--- src/rtl/datapath_sequencer.sv ---
// datapath_sequencer
//
// Multi-cycle command sequencer in front of the register-file/ALU datapath.
// Accepts one command at a time over a valid/ready handshake and drives the
// datapath addresses, ALU function, write data and write enable. Supports
// LOADI (immediate write), ALU (dst <= src1 op src2) and REPEAT
// (dst <= dst op src2, cmd_count times). Reports completion with a one-cycle
// done pulse and keeps the zero status of the most recent register write.
//
// Ports:
//   clock, reset            single clock, synchronous active-high reset
//   cmd_valid / cmd_ready   command handshake
//   cmd_op                  00 NOP, 01 LOADI, 10 ALU, 11 REPEAT
//   cmd_alufn               ALU function code forwarded to the datapath
//   cmd_dst/src1/src2       register addresses (AW bits)
//   cmd_imm                 immediate for LOADI (Dbits)
//   cmd_count               REPEAT iteration count (0-15)
//   RegWrite                datapath write enable
//   ReadAddr1/2, WriteAddr  datapath register addresses
//   ALUFN                   datapath ALU function
//   WriteData               datapath write data
//   ALUResult, FlagZ        combinational result and zero flag from datapath
//   busy                    command in progress
//   done                    one-cycle pulse at command completion
//   zero_flag               zero status of the most recent register write
//
// state | meaning
// ------+------------------------------------------------------------
// IDLE  | waiting for a command, cmd_ready high
// EXEC  | driving datapath writes (one for LOADI/ALU, N for REPEAT)
// DONE  | done pulse, returns to IDLE on the next edge

module datapath_sequencer #(
    parameter  int Nloc  = 32,
    parameter  int Dbits = 8,
    localparam int AW    = $clog2(Nloc)
) (
    input  logic             clock,
    input  logic             reset,

    input  logic             cmd_valid,
    output logic             cmd_ready,
    input  logic [1:0]       cmd_op,
    input  logic [4:0]       cmd_alufn,
    input  logic [AW-1:0]    cmd_dst,
    input  logic [AW-1:0]    cmd_src1,
    input  logic [AW-1:0]    cmd_src2,
    input  logic [Dbits-1:0] cmd_imm,
    input  logic [3:0]       cmd_count,

    output logic             RegWrite,
    output logic [AW-1:0]    ReadAddr1,
    output logic [AW-1:0]    ReadAddr2,
    output logic [AW-1:0]    WriteAddr,
    output logic [4:0]       ALUFN,
    output logic [Dbits-1:0] WriteData,
    input  logic [Dbits-1:0] ALUResult,
    input  logic             FlagZ,

    output logic             busy,
    output logic             done,
    output logic             zero_flag
);

    localparam logic [1:0] OP_NOP    = 2'b00;
    localparam logic [1:0] OP_LOADI  = 2'b01;
    localparam logic [1:0] OP_ALU    = 2'b10;
    localparam logic [1:0] OP_REPEAT = 2'b11;

    typedef enum logic [1:0] {
        IDLE = 2'b00,
        EXEC = 2'b01,
        DONE = 2'b10
    } state_t;

    state_t state;
    state_t next_state;

    logic [1:0]       lat_op;
    logic [4:0]       lat_alufn;
    logic [AW-1:0]    lat_dst;
    logic [AW-1:0]    lat_src1;
    logic [AW-1:0]    lat_src2;
    logic [Dbits-1:0] lat_imm;
    logic [3:0]       remaining;
    logic             zero_reg;

    logic accept;
    logic skip_exec;

    // Handshake only completes while out of reset and idle; cmd_ready is
    // gated by reset so a command can never be taken on a reset edge.
    assign accept    = cmd_valid && cmd_ready;

    // NOP and a zero-count REPEAT have nothing to write, so they bypass EXEC.
    assign skip_exec = (cmd_op == OP_NOP) ||
                       ((cmd_op == OP_REPEAT) && (cmd_count == 4'd0));

    // ------------------------------------------------------------------
    // State register
    // ------------------------------------------------------------------
    always_ff @(posedge clock) begin
        if (reset) begin
            state <= IDLE;
        end else begin
            state <= next_state;
        end
    end

    // ------------------------------------------------------------------
    // Next-state logic
    // ------------------------------------------------------------------
    always_comb begin
        next_state = state;
        case (state)
            IDLE: begin
                if (accept) begin
                    next_state = skip_exec ? DONE : EXEC;
                end
            end
            EXEC: begin
                // REPEAT stays while more than one iteration is left; the
                // cycle with remaining == 1 performs the final write.
                if ((lat_op == OP_REPEAT) && (remaining > 4'd1)) begin
                    next_state = EXEC;
                end else begin
                    next_state = DONE;
                end
            end
            DONE:    next_state = IDLE;
            default: next_state = IDLE;
        endcase
    end

    // ------------------------------------------------------------------
    // Command latch, iteration counter and zero flag
    // ------------------------------------------------------------------
    always_ff @(posedge clock) begin
        if (reset) begin
            lat_op    <= '0;
            lat_alufn <= '0;
            lat_dst   <= '0;
            lat_src1  <= '0;
            lat_src2  <= '0;
            lat_imm   <= '0;
            remaining <= '0;
            zero_reg  <= 1'b0;
        end else begin
            if (accept) begin
                lat_op    <= cmd_op;
                lat_alufn <= cmd_alufn;
                lat_dst   <= cmd_dst;
                lat_src1  <= cmd_src1;
                lat_src2  <= cmd_src2;
                lat_imm   <= cmd_imm;
                remaining <= cmd_count;
            end
            if (state == EXEC) begin
                case (lat_op)
                    OP_LOADI: zero_reg <= (lat_imm == '0);
                    OP_ALU:   zero_reg <= FlagZ;
                    OP_REPEAT: begin
                        zero_reg  <= FlagZ;
                        remaining <= remaining - 4'd1;
                    end
                    default: zero_reg <= zero_reg;
                endcase
            end
        end
    end

    // ------------------------------------------------------------------
    // Output logic
    // ------------------------------------------------------------------
    always_comb begin
        cmd_ready = 1'b0;
        RegWrite  = 1'b0;
        busy      = 1'b0;
        done      = 1'b0;
        WriteData = ALUResult;
        ALUFN     = lat_alufn;
        WriteAddr = lat_dst;
        ReadAddr2 = lat_src2;
        // REPEAT reads its own destination so each pass accumulates in place.
        ReadAddr1 = (lat_op == OP_REPEAT) ? lat_dst : lat_src1;

        case (state)
            IDLE: cmd_ready = !reset;
            EXEC: begin
                busy     = !reset;
                RegWrite = !reset;
                if (lat_op == OP_LOADI) begin
                    WriteData = lat_imm;
                end
            end
            DONE: begin
                busy = !reset;
                done = !reset;
            end
            default: begin
                cmd_ready = 1'b0;
            end
        endcase
    end

    assign zero_flag = zero_reg;

endmodule

--- config.mk ---
export PLATFORM = asap7
export DESIGN_NAME = datapath_sequencer
export DESIGN_NICKNAME = d
export VERILOG_FILES = /design/src/rtl/datapath_sequencer.sv
export SDC_FILE = /design/constraint.sdc
export NUM_CORES = 1
export LEC_CHECK = 0
export ABC_AREA = 0
export BUFFER_PORTS_ARGS = -buffer_cell BUFx4_ASAP7_75t_R
export CORE_ASPECT_RATIO = 0.7
export CORE_MARGIN = 1
export CORE_UTILIZATION = 45
export CORNER = WC
export CTS_CLUSTER_SIZE = 28
export DETAILED_ROUTE_END_ITERATION = 6
export GPL_TIMING_DRIVEN = 0
export PLACE_DENSITY = 0.78
export REMOVE_ABC_BUFFERS = 1
export SLEW_MARGIN = 40
export SYNTH_ARGS = -nofsm -noshare
export SYNTH_HDL_FRONTEND = slang
export SYNTH_SLANG_ARGS = --single-unit
export TNS_END_PERCENT = 100
--- constraint.sdc ---
# times in ps, capacitances in fF
create_clock -name clock -period 340 [get_ports clock]
set_input_delay 51 -clock clock [delete_from_list [all_inputs] [get_ports clock]]
set_output_delay 51 -clock clock [all_outputs]
set_load 0.5 [all_outputs]
==> results of run 1 <==
==> layer usage <==
metal,global-route usage (%),vias to the layer above,wire (µm)
M1,-,928,-
M2,18.9,1158,247
M3,13.8,190,257
M4,4.27,48,84
M5,3.63,0,42
M6,0,0,0
M7,0,-,0
==> flip-flops by register name (all words and copies together), names as in the netlist <==
signal     count
lat_imm        8
state          2
WriteAddr      5
ReadAddr2      5
remaining      4
zero_flag      1
lat_src1       5
ALUFN          5
lat_op         2
==> cell type report <==
class                   instances  area [µm²]  share of cell area, %
repair buffers                119        13.3                   33.0
multi-input cells             128        13.1                   32.6
flip-flops and latches         37        10.8                   26.8
well taps                      46        1.34                   3.33
inverters                      23        1.09                   2.71
clock buffers                   7       0.554                   1.37
clock inverters                 1      0.0729                  0.181
==> report_power, final <==
| group | internal (mW) | total (mW) | leakage, nW | switching [mW] |
|---|---|---|---|---|
| logic | 0.0498 | 0.0771 | 485 | 0.0268 |
| registers | 0.114 | 0.121 | 104 | 0.00702 |
| clock network | 0.0191 | 0.0524 | 8.60 | 0.0333 |
==> critical path: stages, from the launching register on <==
cell and delay (ps):
DFFHQNx2_ASAP7_75t_R 97, INVx2_ASAP7_75t_R 16, OR4x1_ASAP7_75t_R 64, BUFx3_ASAP7_75t_R 38, BUFx6f_ASAP7_75t_R 31, NOR2x1_ASAP7_75t_R 14, AO21x1_ASAP7_75t_R 29, BUFx4f_ASAP7_75t_R 26
==> through the flow <==
stage | power, mW | util (%) | hold WS (ps)
floorplan | 0.157 | - | 42.3
global placement | 0.187 | 59.6 | 99.6
detailed placement | 0.187 | 61.3 | 99.3
CTS | 0.243 | 66.9 | 4.48
global route | 0.258 | 71.1 | 0.247
finish | 0.250 | 71.1 | 7.94
==> worst max path at each step <==
| stage | to |
|---|---|
| 4_1_cts | WriteData[6] |
| 3_3_place_gp | ALUFN[4]$_SDFFE_PP0P_ |
| 2_1_floorplan | ALUFN[4]$_SDFFE_PP0P_ |
| 6_report | WriteData[3] |
| 5_1_grt | WriteData[3] |
| 3_5_place_dp | WriteData[6] |
==> layout by cell type (no fill, tap or decap), drive strengths merged <==
master and count:
OR5 2, AND5 1, OR4 2, OA211 1, AND3 22, OA21 18
NOR3 1, OR3 5, OAI22 1, AO22 1, NOR2 10, OAI21 15
OR2 1, AO21 28, AND2 1, AOI22 1, AO32 2, NAND2 2
INV 24, DFFHQN 37, AOI21 8, AND4 6, BUF 126
==> what timing repair did <==
action                                  in CTS  in global routing
hold endpoints to repair                     0                  3
setup buffers                               20                 10
hold buffers                                 0                  3
gates cloned                                 1                  0
resized for setup                           37                 30
pin swaps                                    3                  5
endpoints found under the setup margin      50                 53
==> kinds of logic (layout without fill, tap and decap cells) <==
logic type	count (synthesis)	count (layout)	synth area share, %
compound gates	75	75	29.3
buf+inv	40	150	11.6
flops	37	37	40.6
simple gates	52	53	18.4
==> flow_summary.html, run 1 <==
<table>
<tr><th>Metric</th><th>Value</th></tr>
<tr><th colspan="2">Setup path</th></tr>
<tr><td>Arr. time, crit path</td><td>396 ps</td></tr>
<tr><td>R2r startpoint</td><td>lat_op[1]$_SDFFE_PP0P_</td></tr>
<tr><td>Startpoint Class</td><td>register</td></tr>
<tr><td>Worst r2r dst</td><td>remaining[1]$_SDFF_PP0_</td></tr>
<tr><td>Setup crit start</td><td>lat_op[1]$_SDFFE_PP0P_</td></tr>
<tr><td>Critical path class</td><td>register to output port</td></tr>
<tr><td>Register-to-register setup slack</td><td>-68 ps</td></tr>
<tr><td>Element type at the critical path end</td><td>output port</td></tr>
<tr><td>Top fanout value on the critical path</td><td>6</td></tr>
<tr><td>Register-to-Register Path Depth</td><td>7</td></tr>
<tr><td>Data required time at the worst endpoint</td><td>289 ps</td></tr>
<tr><th colspan="2">STA</th></tr>
<tr><td>Final critical-path setup slack</td><td>-107 ps</td></tr>
<tr><td>Rel. slew slack</td><td>56.1%</td></tr>
<tr><td>Pin slew with the least headroom to its limit</td><td>140 ps</td></tr>
<tr><td>Maximum clock rate</td><td>2.24 GHz</td></tr>
<tr><td>Final Hold Viols</td><td>0</td></tr>
<tr><td>RSZ-0062 raised after global routing</td><td>yes</td></tr>
<tr><td>Clock Skew</td><td>9.67 ps</td></tr>
<tr><td>Final Cycle Share</td><td>131%</td></tr>
<tr><td>Number of slew-limit violations in the final report</td><td>0</td></tr>
<tr><td>Number of endpoints failing setup at the final stage</td><td>53</td></tr>
<tr><td>Post-layout minimum cycle time</td><td>447 ps</td></tr>
<tr><td>Total Negative Setup Slacks</td><td>-3136 ps</td></tr>
<tr><th colspan="2">Synth</th></tr>
<tr><td>Avg Inst Size Synth</td><td>0.130 µm²</td></tr>
<tr><td>Number of instances in the synthesized netlist</td><td>204</td></tr>
<tr><td>Async set-reset flop share out of synthesis</td><td>0%</td></tr>
<tr><td>Proportion of synthesized chip area in sequential cells</td><td>40.6%</td></tr>
<tr><td>Area contributors post-synth</td><td>DFFHQNx1_ASAP7_75t_R 41%, AO21x1_ASAP7_75t_R 8.2%, AND3x1_ASAP7_75t_R 7.2%, OA21x2_ASAP7_75t_R 6.9%, OAI21x1_ASAP7_75t_R 6.6%</td></tr>
<tr><td>Top cell types by occurrence after synthesis</td><td>37 x DFFHQNx1_ASAP7_75t_R, 25 x AO21x1_ASAP7_75t_R, 22 x AND3x1_ASAP7_75t_R</td></tr>
<tr><td>Count leader, synth</td><td>DFFHQNx1_ASAP7_75t_R</td></tr>
<tr><td>Area share of the largest cell type after synthesis</td><td>40.6%</td></tr>
<tr><td>Cell type with the highest aggregate area in the netlist</td><td>DFFHQNx1_ASAP7_75t_R</td></tr>
<tr><td>Warnings, synthesis</td><td>1</td></tr>
<tr><td>Netlist cell types</td><td>31</td></tr>
<tr><td>Dominant synthesized flop cell</td><td>DFFHQNx1_ASAP7_75t_R</td></tr>
<tr><td>Number of synthesized register bits</td><td>37</td></tr>
<tr><td>Cell Area, Synth</td><td>26.6 µm²</td></tr>
<tr><th colspan="2">Die</th></tr>
<tr><td>Initial Utilization</td><td>46.8%</td></tr>
<tr><td>Floorplan die area</td><td>94.2 µm²</td></tr>
<tr><td>Die outline height</td><td>8.43 µm</td></tr>
<tr><td>Number of cell rows</td><td>23</td></tr>
<tr><td>Die X</td><td>11.2 µm</td></tr>
<tr><td>Core box area</td><td>56.7 µm²</td></tr>
<tr><td>Num ports</td><td>79</td></tr>
<tr><th colspan="2">Place</th></tr>
<tr><td>Final HPWL from detailed placement</td><td>430 µm</td></tr>
<tr><td>Placement-stage cell area</td><td>34.7 µm²</td></tr>
<tr><td>Number of instances in the placed design</td><td>321</td></tr>
<tr><td>Post-Place Worst Slack</td><td>-149 ps</td></tr>
<tr><td>Routability congestion estimate</td><td>0.505</td></tr>
<tr><td>Number of port buffers</td><td>78</td></tr>
<tr><th colspan="2">Routing</th></tr>
<tr><td>Total via count after detailed routing</td><td>2324</td></tr>
<tr><td>Remaining antenna violation count</td><td>0</td></tr>
<tr><td>Total Wirelength</td><td>631 µm</td></tr>
<tr><td>Count of TritonRoute iterations in the first routing pass</td><td>3</td></tr>
<tr><td>Via-per-instance ratio</td><td>6.44</td></tr>
<tr><td>Iteration-0 DRC count of the detailed router</td><td>42</td></tr>
<tr><td>DRC Markers</td><td>0</td></tr>
<tr><td>Detail-routed net length per standard cell</td><td>1.75 µm</td></tr>
<tr><th colspan="2">Flow run</th></tr>
<tr><td>Number of max-cap violations</td><td>0</td></tr>
<tr><th colspan="2">Cells and area</th></tr>
<tr><td>Number of antenna cells inserted</td><td>0</td></tr>
<tr><td>Synthesis-to-layout area growth</td><td>51.8%</td></tr>
<tr><td>Filler-free cell count of the finished design</td><td>361</td></tr>
<tr><td>Final net count</td><td>360</td></tr>
<tr><td>Fraction of layout instances using a drive strength above 1</td><td>53.0%</td></tr>
<tr><td>Layout filler cell count</td><td>298</td></tr>
<tr><td>Design area</td><td>40.3 µm²</td></tr>
<tr><th colspan="2">Worst hold path</th></tr>
<tr><td>Cell count of the worst hold path</td><td>2</td></tr>
<tr><td>Type of the tightest min-delay check</td><td>input pin to register</td></tr>
<tr><td>Hold Path Sink</td><td>WriteAddr[1]$_SDFFE_PP0P_</td></tr>
<tr><td>Startpoint of the worst hold path</td><td>cmd_dst[1]</td></tr>
<tr><th colspan="2">CTS</th></tr>
<tr><td>Number of clock buffers inserted by TritonCTS</td><td>5</td></tr>
<tr><td>Clock Tree Buf Depth</td><td>2</td></tr>
<tr><td>Root Driver</td><td>BUFx2_ASAP7_75t_R</td></tr>
<tr><td>Clock slew seen by the registers of the worst setup and hold paths</td><td>56 ps</td></tr>
<tr><td>CTS sink cnt</td><td>37</td></tr>
<tr><td>Number of H-tree levels</td><td>2</td></tr>
<tr><td>CTS tree</td><td>built</td></tr>
<tr><td>Clock insertion delay at the later pin of the skew report</td><td>80 ps</td></tr>
<tr><th colspan="2">Power and ir drop</th></tr>
<tr><td>Worst supply voltage drop on vdd</td><td>3010 µV</td></tr>
<tr><td>Areal power density over the cells</td><td>6210 nW/µm²</td></tr>
<tr><td>Total leakage power</td><td>598 nW</td></tr>
<tr><th colspan="2">GRT</th></tr>
<tr><td>Global-route wire length before repair</td><td>972 µm</td></tr>
<tr><td>Total global routing overflow</td><td>0</td></tr>
<tr><td>Total routing usage reported by global routing</td><td>8.20%</td></tr>
<tr><td>Largest net degree at the start of global routing</td><td>26</td></tr>
<tr><td>Vias in the first global route</td><td>2184</td></tr>
<tr><th colspan="2">Run status</th></tr>
<tr><td>Violated checks</td><td>setup timing</td></tr>
<tr><td>Outcome</td><td>complete, but fails checks</td></tr>
</table>
No activity file was read; power rests on OpenSTA's default activity.
==> inputs of run 2 (changes only) <==
--- a/config.mk
+++ b/config.mk
@@ -6,7 +6,7 @@
 export NUM_CORES = 1
 export LEC_CHECK = 0
 export ABC_AREA = 0
-export BUFFER_PORTS_ARGS = -buffer_cell BUFx4_ASAP7_75t_R
+export BUFFER_PORTS_ARGS = -buffer_cell BUFx3_ASAP7_75t_R
 export CORE_ASPECT_RATIO = 0.7
 export CORE_MARGIN = 1
 export CORE_UTILIZATION = 45
==> flow_summary.html, run 2 (synthesis results as in run 1) <==
<table>
<tr><th>Metric</th><th>Value</th></tr>
<tr><th colspan="2">CTS</th></tr>
<tr><td>Number of clock buffers inserted by TritonCTS</td><td>5 (unchanged)</td></tr>
<tr><td>CTS tree</td><td>built</td></tr>
<tr><td>CTS sink cnt</td><td>37 (unchanged)</td></tr>
<tr><td>Clock insertion delay at the later pin of the skew report</td><td>77 ps (-3 ps)</td></tr>
<tr><td>Number of H-tree levels</td><td>2 (unchanged)</td></tr>
<tr><td>Clock Tree Buf Depth</td><td>2 (unchanged)</td></tr>
<tr><td>Root Driver</td><td>BUFx2_ASAP7_75t_R</td></tr>
<tr><td>Clock slew seen by the registers of the worst setup and hold paths</td><td>51 ps (-5 ps)</td></tr>
<tr><th colspan="2">Routing</th></tr>
<tr><td>Total Wirelength</td><td>653 µm (+3.5%)</td></tr>
<tr><td>Routed length on M4</td><td>87 µm (+3.6%)</td></tr>
<tr><td>Total via count after detailed routing</td><td>2525 (+8.6%)</td></tr>
<tr><td>Wl on M2</td><td>244 µm (-1.2%)</td></tr>
<tr><td>Remaining antenna violation count</td><td>0 (unchanged)</td></tr>
<tr><td>Iteration-0 DRC count of the detailed router</td><td>40 (-4.8%)</td></tr>
<tr><td>Via-per-instance ratio</td><td>6.49 (+0.83%)</td></tr>
<tr><td>DRC Markers</td><td>0 (unchanged)</td></tr>
<tr><td>Count of TritonRoute iterations in the first routing pass</td><td>4 (+1)</td></tr>
<tr><td>Detail-routed net length per standard cell</td><td>1.68 µm (-4.0%)</td></tr>
<tr><td>Detailed-routed wire length on M3</td><td>279 µm (+8.6%)</td></tr>
<tr><th colspan="2">STA</th></tr>
<tr><td>Final critical-path setup slack</td><td>-97.6 ps (+9.27 ps)</td></tr>
<tr><td>Maximum clock rate</td><td>2.29 GHz (+2.1%)</td></tr>
<tr><td>Pin slew with the least headroom to its limit</td><td>133 ps (-7.35 ps)</td></tr>
<tr><td>Final Cycle Share</td><td>129% (-2.7 points)</td></tr>
<tr><td>RSZ-0062 raised after global routing</td><td>yes</td></tr>
<tr><td>Clock Skew</td><td>7.05 ps (-2.62 ps)</td></tr>
<tr><td>Final Hold Viols</td><td>0 (unchanged)</td></tr>
<tr><td>Number of slew-limit violations in the final report</td><td>0 (unchanged)</td></tr>
<tr><td>Post-layout minimum cycle time</td><td>438 ps (-9.27 ps)</td></tr>
<tr><td>Number of endpoints failing setup at the final stage</td><td>52 (-1.9%)</td></tr>
<tr><td>Rel. slew slack</td><td>58.4% (+2.3 points)</td></tr>
<tr><th colspan="2">Die</th></tr>
<tr><td>Floorplan die area</td><td>94.2 µm² (unchanged)</td></tr>
<tr><td>Number of cell rows</td><td>23 (unchanged)</td></tr>
<tr><td>Initial Utilization</td><td>46.8% (unchanged)</td></tr>
<tr><td>Die outline height</td><td>8.43 µm (unchanged)</td></tr>
<tr><td>Die X</td><td>11.2 µm (unchanged)</td></tr>
<tr><td>Core box area</td><td>56.7 µm² (unchanged)</td></tr>
<tr><td>Num ports</td><td>79 (unchanged)</td></tr>
<tr><th colspan="2">Cells and area</th></tr>
<tr><td>Max reg flops</td><td>8 (unchanged)</td></tr>
<tr><td>Number of antenna cells inserted</td><td>0 (unchanged)</td></tr>
<tr><td>Most frequent cells in the layout</td><td>90 x BUFx3_ASAP7_75t_R, 55 x BUFx2_ASAP7_75t_R, 35 x DFFHQNx1_ASAP7_75t_R</td></tr>
<tr><td>Synthesis-to-layout area growth</td><td>48.1%</td></tr>
<tr><td>Largest register by flop count</td><td>lat_imm</td></tr>
<tr><td>Leading cell type in the layout, fill and taps excluded</td><td>BUFx3_ASAP7_75t_R</td></tr>
<tr><td>Fraction of layout instances using a drive strength above 1</td><td>55.7% (+2.7 points)</td></tr>
<tr><td>Final net count</td><td>388 (+7.8%)</td></tr>
<tr><td>Filler-free cell count of the finished design</td><td>389 (+7.8%)</td></tr>
<tr><th colspan="2">Run status</th></tr>
<tr><td>Violated checks</td><td>setup timing</td></tr>
<tr><td>Outcome</td><td>complete, but fails checks</td></tr>
<tr><th colspan="2">Setup path</th></tr>
<tr><td>Register-to-Register Path Depth</td><td>9 (+2)</td></tr>
<tr><td>Worst r2r dst</td><td>lat_src1[3]$_SDFFE_PP0P_</td></tr>
<tr><td>Setup crit start</td><td>lat_op[1]$_SDFFE_PP0P_</td></tr>
<tr><td>Arr. time, crit path</td><td>387 ps (-9 ps)</td></tr>
<tr><td>Top fanout value on the critical path</td><td>5 (-1)</td></tr>
<tr><td>Element type at the critical path end</td><td>output port</td></tr>
<tr><td>Startpoint Class</td><td>register</td></tr>
<tr><td>R2r startpoint</td><td>state[0]$_SDFFE_PP0P_</td></tr>
<tr><td>Register-to-register setup slack</td><td>-91 ps (-23 ps)</td></tr>
<tr><td>Critical path class</td><td>register to output port</td></tr>
<tr><td>Data required time at the worst endpoint</td><td>289 ps (about the same)</td></tr>
<tr><th colspan="2">Place</th></tr>
<tr><td>Final HPWL from detailed placement</td><td>424 µm (-1.4%)</td></tr>
<tr><td>Number of port buffers</td><td>78 (unchanged)</td></tr>
<tr><td>Routability congestion estimate</td><td>0.506 (+0.24%)</td></tr>
<tr><td>Number of instances in the placed design</td><td>322 (+0.31%)</td></tr>
<tr><th colspan="2">Power and ir drop</th></tr>
<tr><td>Sequential fraction of design power</td><td>49.8% (+1.6 points)</td></tr>
<tr><td>Total leakage power</td><td>547 nW (-8.5%)</td></tr>
<tr><td>Total net switching power</td><td>0.0653 mW (-2.7%)</td></tr>
<tr><td>Worst supply voltage drop on vdd</td><td>2910 µV (-3.2%)</td></tr>
<tr><td>Internal power of the cells</td><td>0.176 mW (-3.4%)</td></tr>
<tr><td>Areal power density over the cells</td><td>6160 nW/µm² (-0.81%)</td></tr>
<tr><td>PnR Total Power</td><td>0.242 mW (-3.2%)</td></tr>
<tr><td>Proportion of power drawn by the clock network</td><td>20.6% (-0.4 points)</td></tr>
<tr><td>Combinational fraction of design power</td><td>29.6% (-1.2 points)</td></tr>
<tr><td>Proportion of total power due to net switching</td><td>27.0% (+0.16 points)</td></tr>
<tr><th colspan="2">GRT</th></tr>
<tr><td>Global-route wire length before repair</td><td>1020 µm (+5.1%)</td></tr>
<tr><td>Total global routing overflow</td><td>0 (unchanged)</td></tr>
<tr><td>Vias in the first global route</td><td>2380 (+9.0%)</td></tr>
<tr><td>Largest net degree at the start of global routing</td><td>26 (unchanged)</td></tr>
<tr><td>Total routing usage reported by global routing</td><td>8.48% (+0.28 points)</td></tr>
<tr><th colspan="2">Worst hold path</th></tr>
<tr><td>Type of the tightest min-delay check</td><td>input pin to register</td></tr>
<tr><td>Cell count of the worst hold path</td><td>3 (+1)</td></tr>
<tr><td>Hold Path Sink</td><td>ReadAddr2[2]$_SDFFE_PP0P_</td></tr>
<tr><td>Startpoint of the worst hold path</td><td>cmd_src2[2]</td></tr>
<tr><th colspan="2">Flow run</th></tr>
<tr><td>Number of max-cap violations</td><td>0 (unchanged)</td></tr>
</table>
## run 2: stage by stage
| step | setup slack [ps] | area, µm² | hold WS, ps | utilization, % | TNS [ps] |
|---|---|---|---|---|---|
| floorplan | -164 | 24.5 | 42.3 | - | -5247 |
| global placement | -233 | 32.7 | 87.1 | 57.6 | -8249 |
| detailed placement | -143 | 33.7 | 87.7 | 59.4 | -3289 |
| CTS | -98.1 | 38.5 | 2.51 | 67.9 | -2118 |
| global route | -113 | 39.3 | 13.3 | 69.4 | -3374 |
| finish | -97.6 | 39.3 | 22.5 | 69.4 | -2861 |
## run 2: how the worst max path moves through the flow
stage | slack [ps] | cells after the start | end
2_1_floorplan | -164 | 4 | ALUFN[4]$_SDFFE_PP0P_
3_3_place_gp | -233 | 4 | ALUFN[4]$_SDFFE_PP0P_
3_5_place_dp | -143 | 9 | lat_src1[3]$_SDFFE_PP0P_
4_1_cts | -98 | 7 | WriteData[2]
5_1_grt | -113 | 7 | WriteData[4]
6_report | -98 | 7 | WriteData[2]
## run 2: layout make-up
| cell class | count | area (µm²) |
|---|---|---|
| Sequential cell | 37 | 10.8 |
| Multi-Input combinational cell | 128 | 12.8 |
| Inverter | 23 | 1.08 |
| Timing Repair Buffer | 147 | 12.7 |
| Tap cell | 46 | 1.34 |
| Fill cell | 290 | 17.4 |
| Clock buffer | 8 | 0.583 |
## run 2: power by group through the flow
| stage | clock network (mW) | logic (mW) | registers, mW |
|---|---|---|---|
| detailed placement | 0 | 0.0577 | 0.126 |
| CTS | 0.0510 | 0.0695 | 0.120 |
| global placement | 0 | 0.0573 | 0.126 |
| finish | 0.0498 | 0.0716 | 0.121 |
| floorplan | 0 | 0.0324 | 0.125 |
| global route | 0.0542 | 0.0750 | 0.121 |
## run 2: worst max-delay path: stages, from the launching register on
cell	delay, ps
DFFHQNx2_ASAP7_75t_R	97
INVx2_ASAP7_75t_R	16
OR4x1_ASAP7_75t_R	64
BUFx3_ASAP7_75t_R	36
BUFx4f_ASAP7_75t_R	31
NOR2x1_ASAP7_75t_R	15
AO21x1_ASAP7_75t_R	26
BUFx3_ASAP7_75t_R	24
## run 2: timing repair
action / 4_1_cts / 5_1_grt
setup buffers: 20 / 7
endpoints found under the hold margin: 31 / 2
hold buffers: 31 / 2
setup endpoints to repair: 49 / 51
gates cloned: 1 / 0
resized for setup: 19 / 7
pin swaps: 5 / 4
## run 2: metal layers
layer  up-vias  part of all wire (%)  global-route usage [%]
M5           0                   6.4                    3.87
M1         984                     -                       -
M3         201                    43                    14.9
M2        1290                    37                    19.0
M7           -                     0                       0
M6           0                     0                       0
M4          50                    13                    4.14
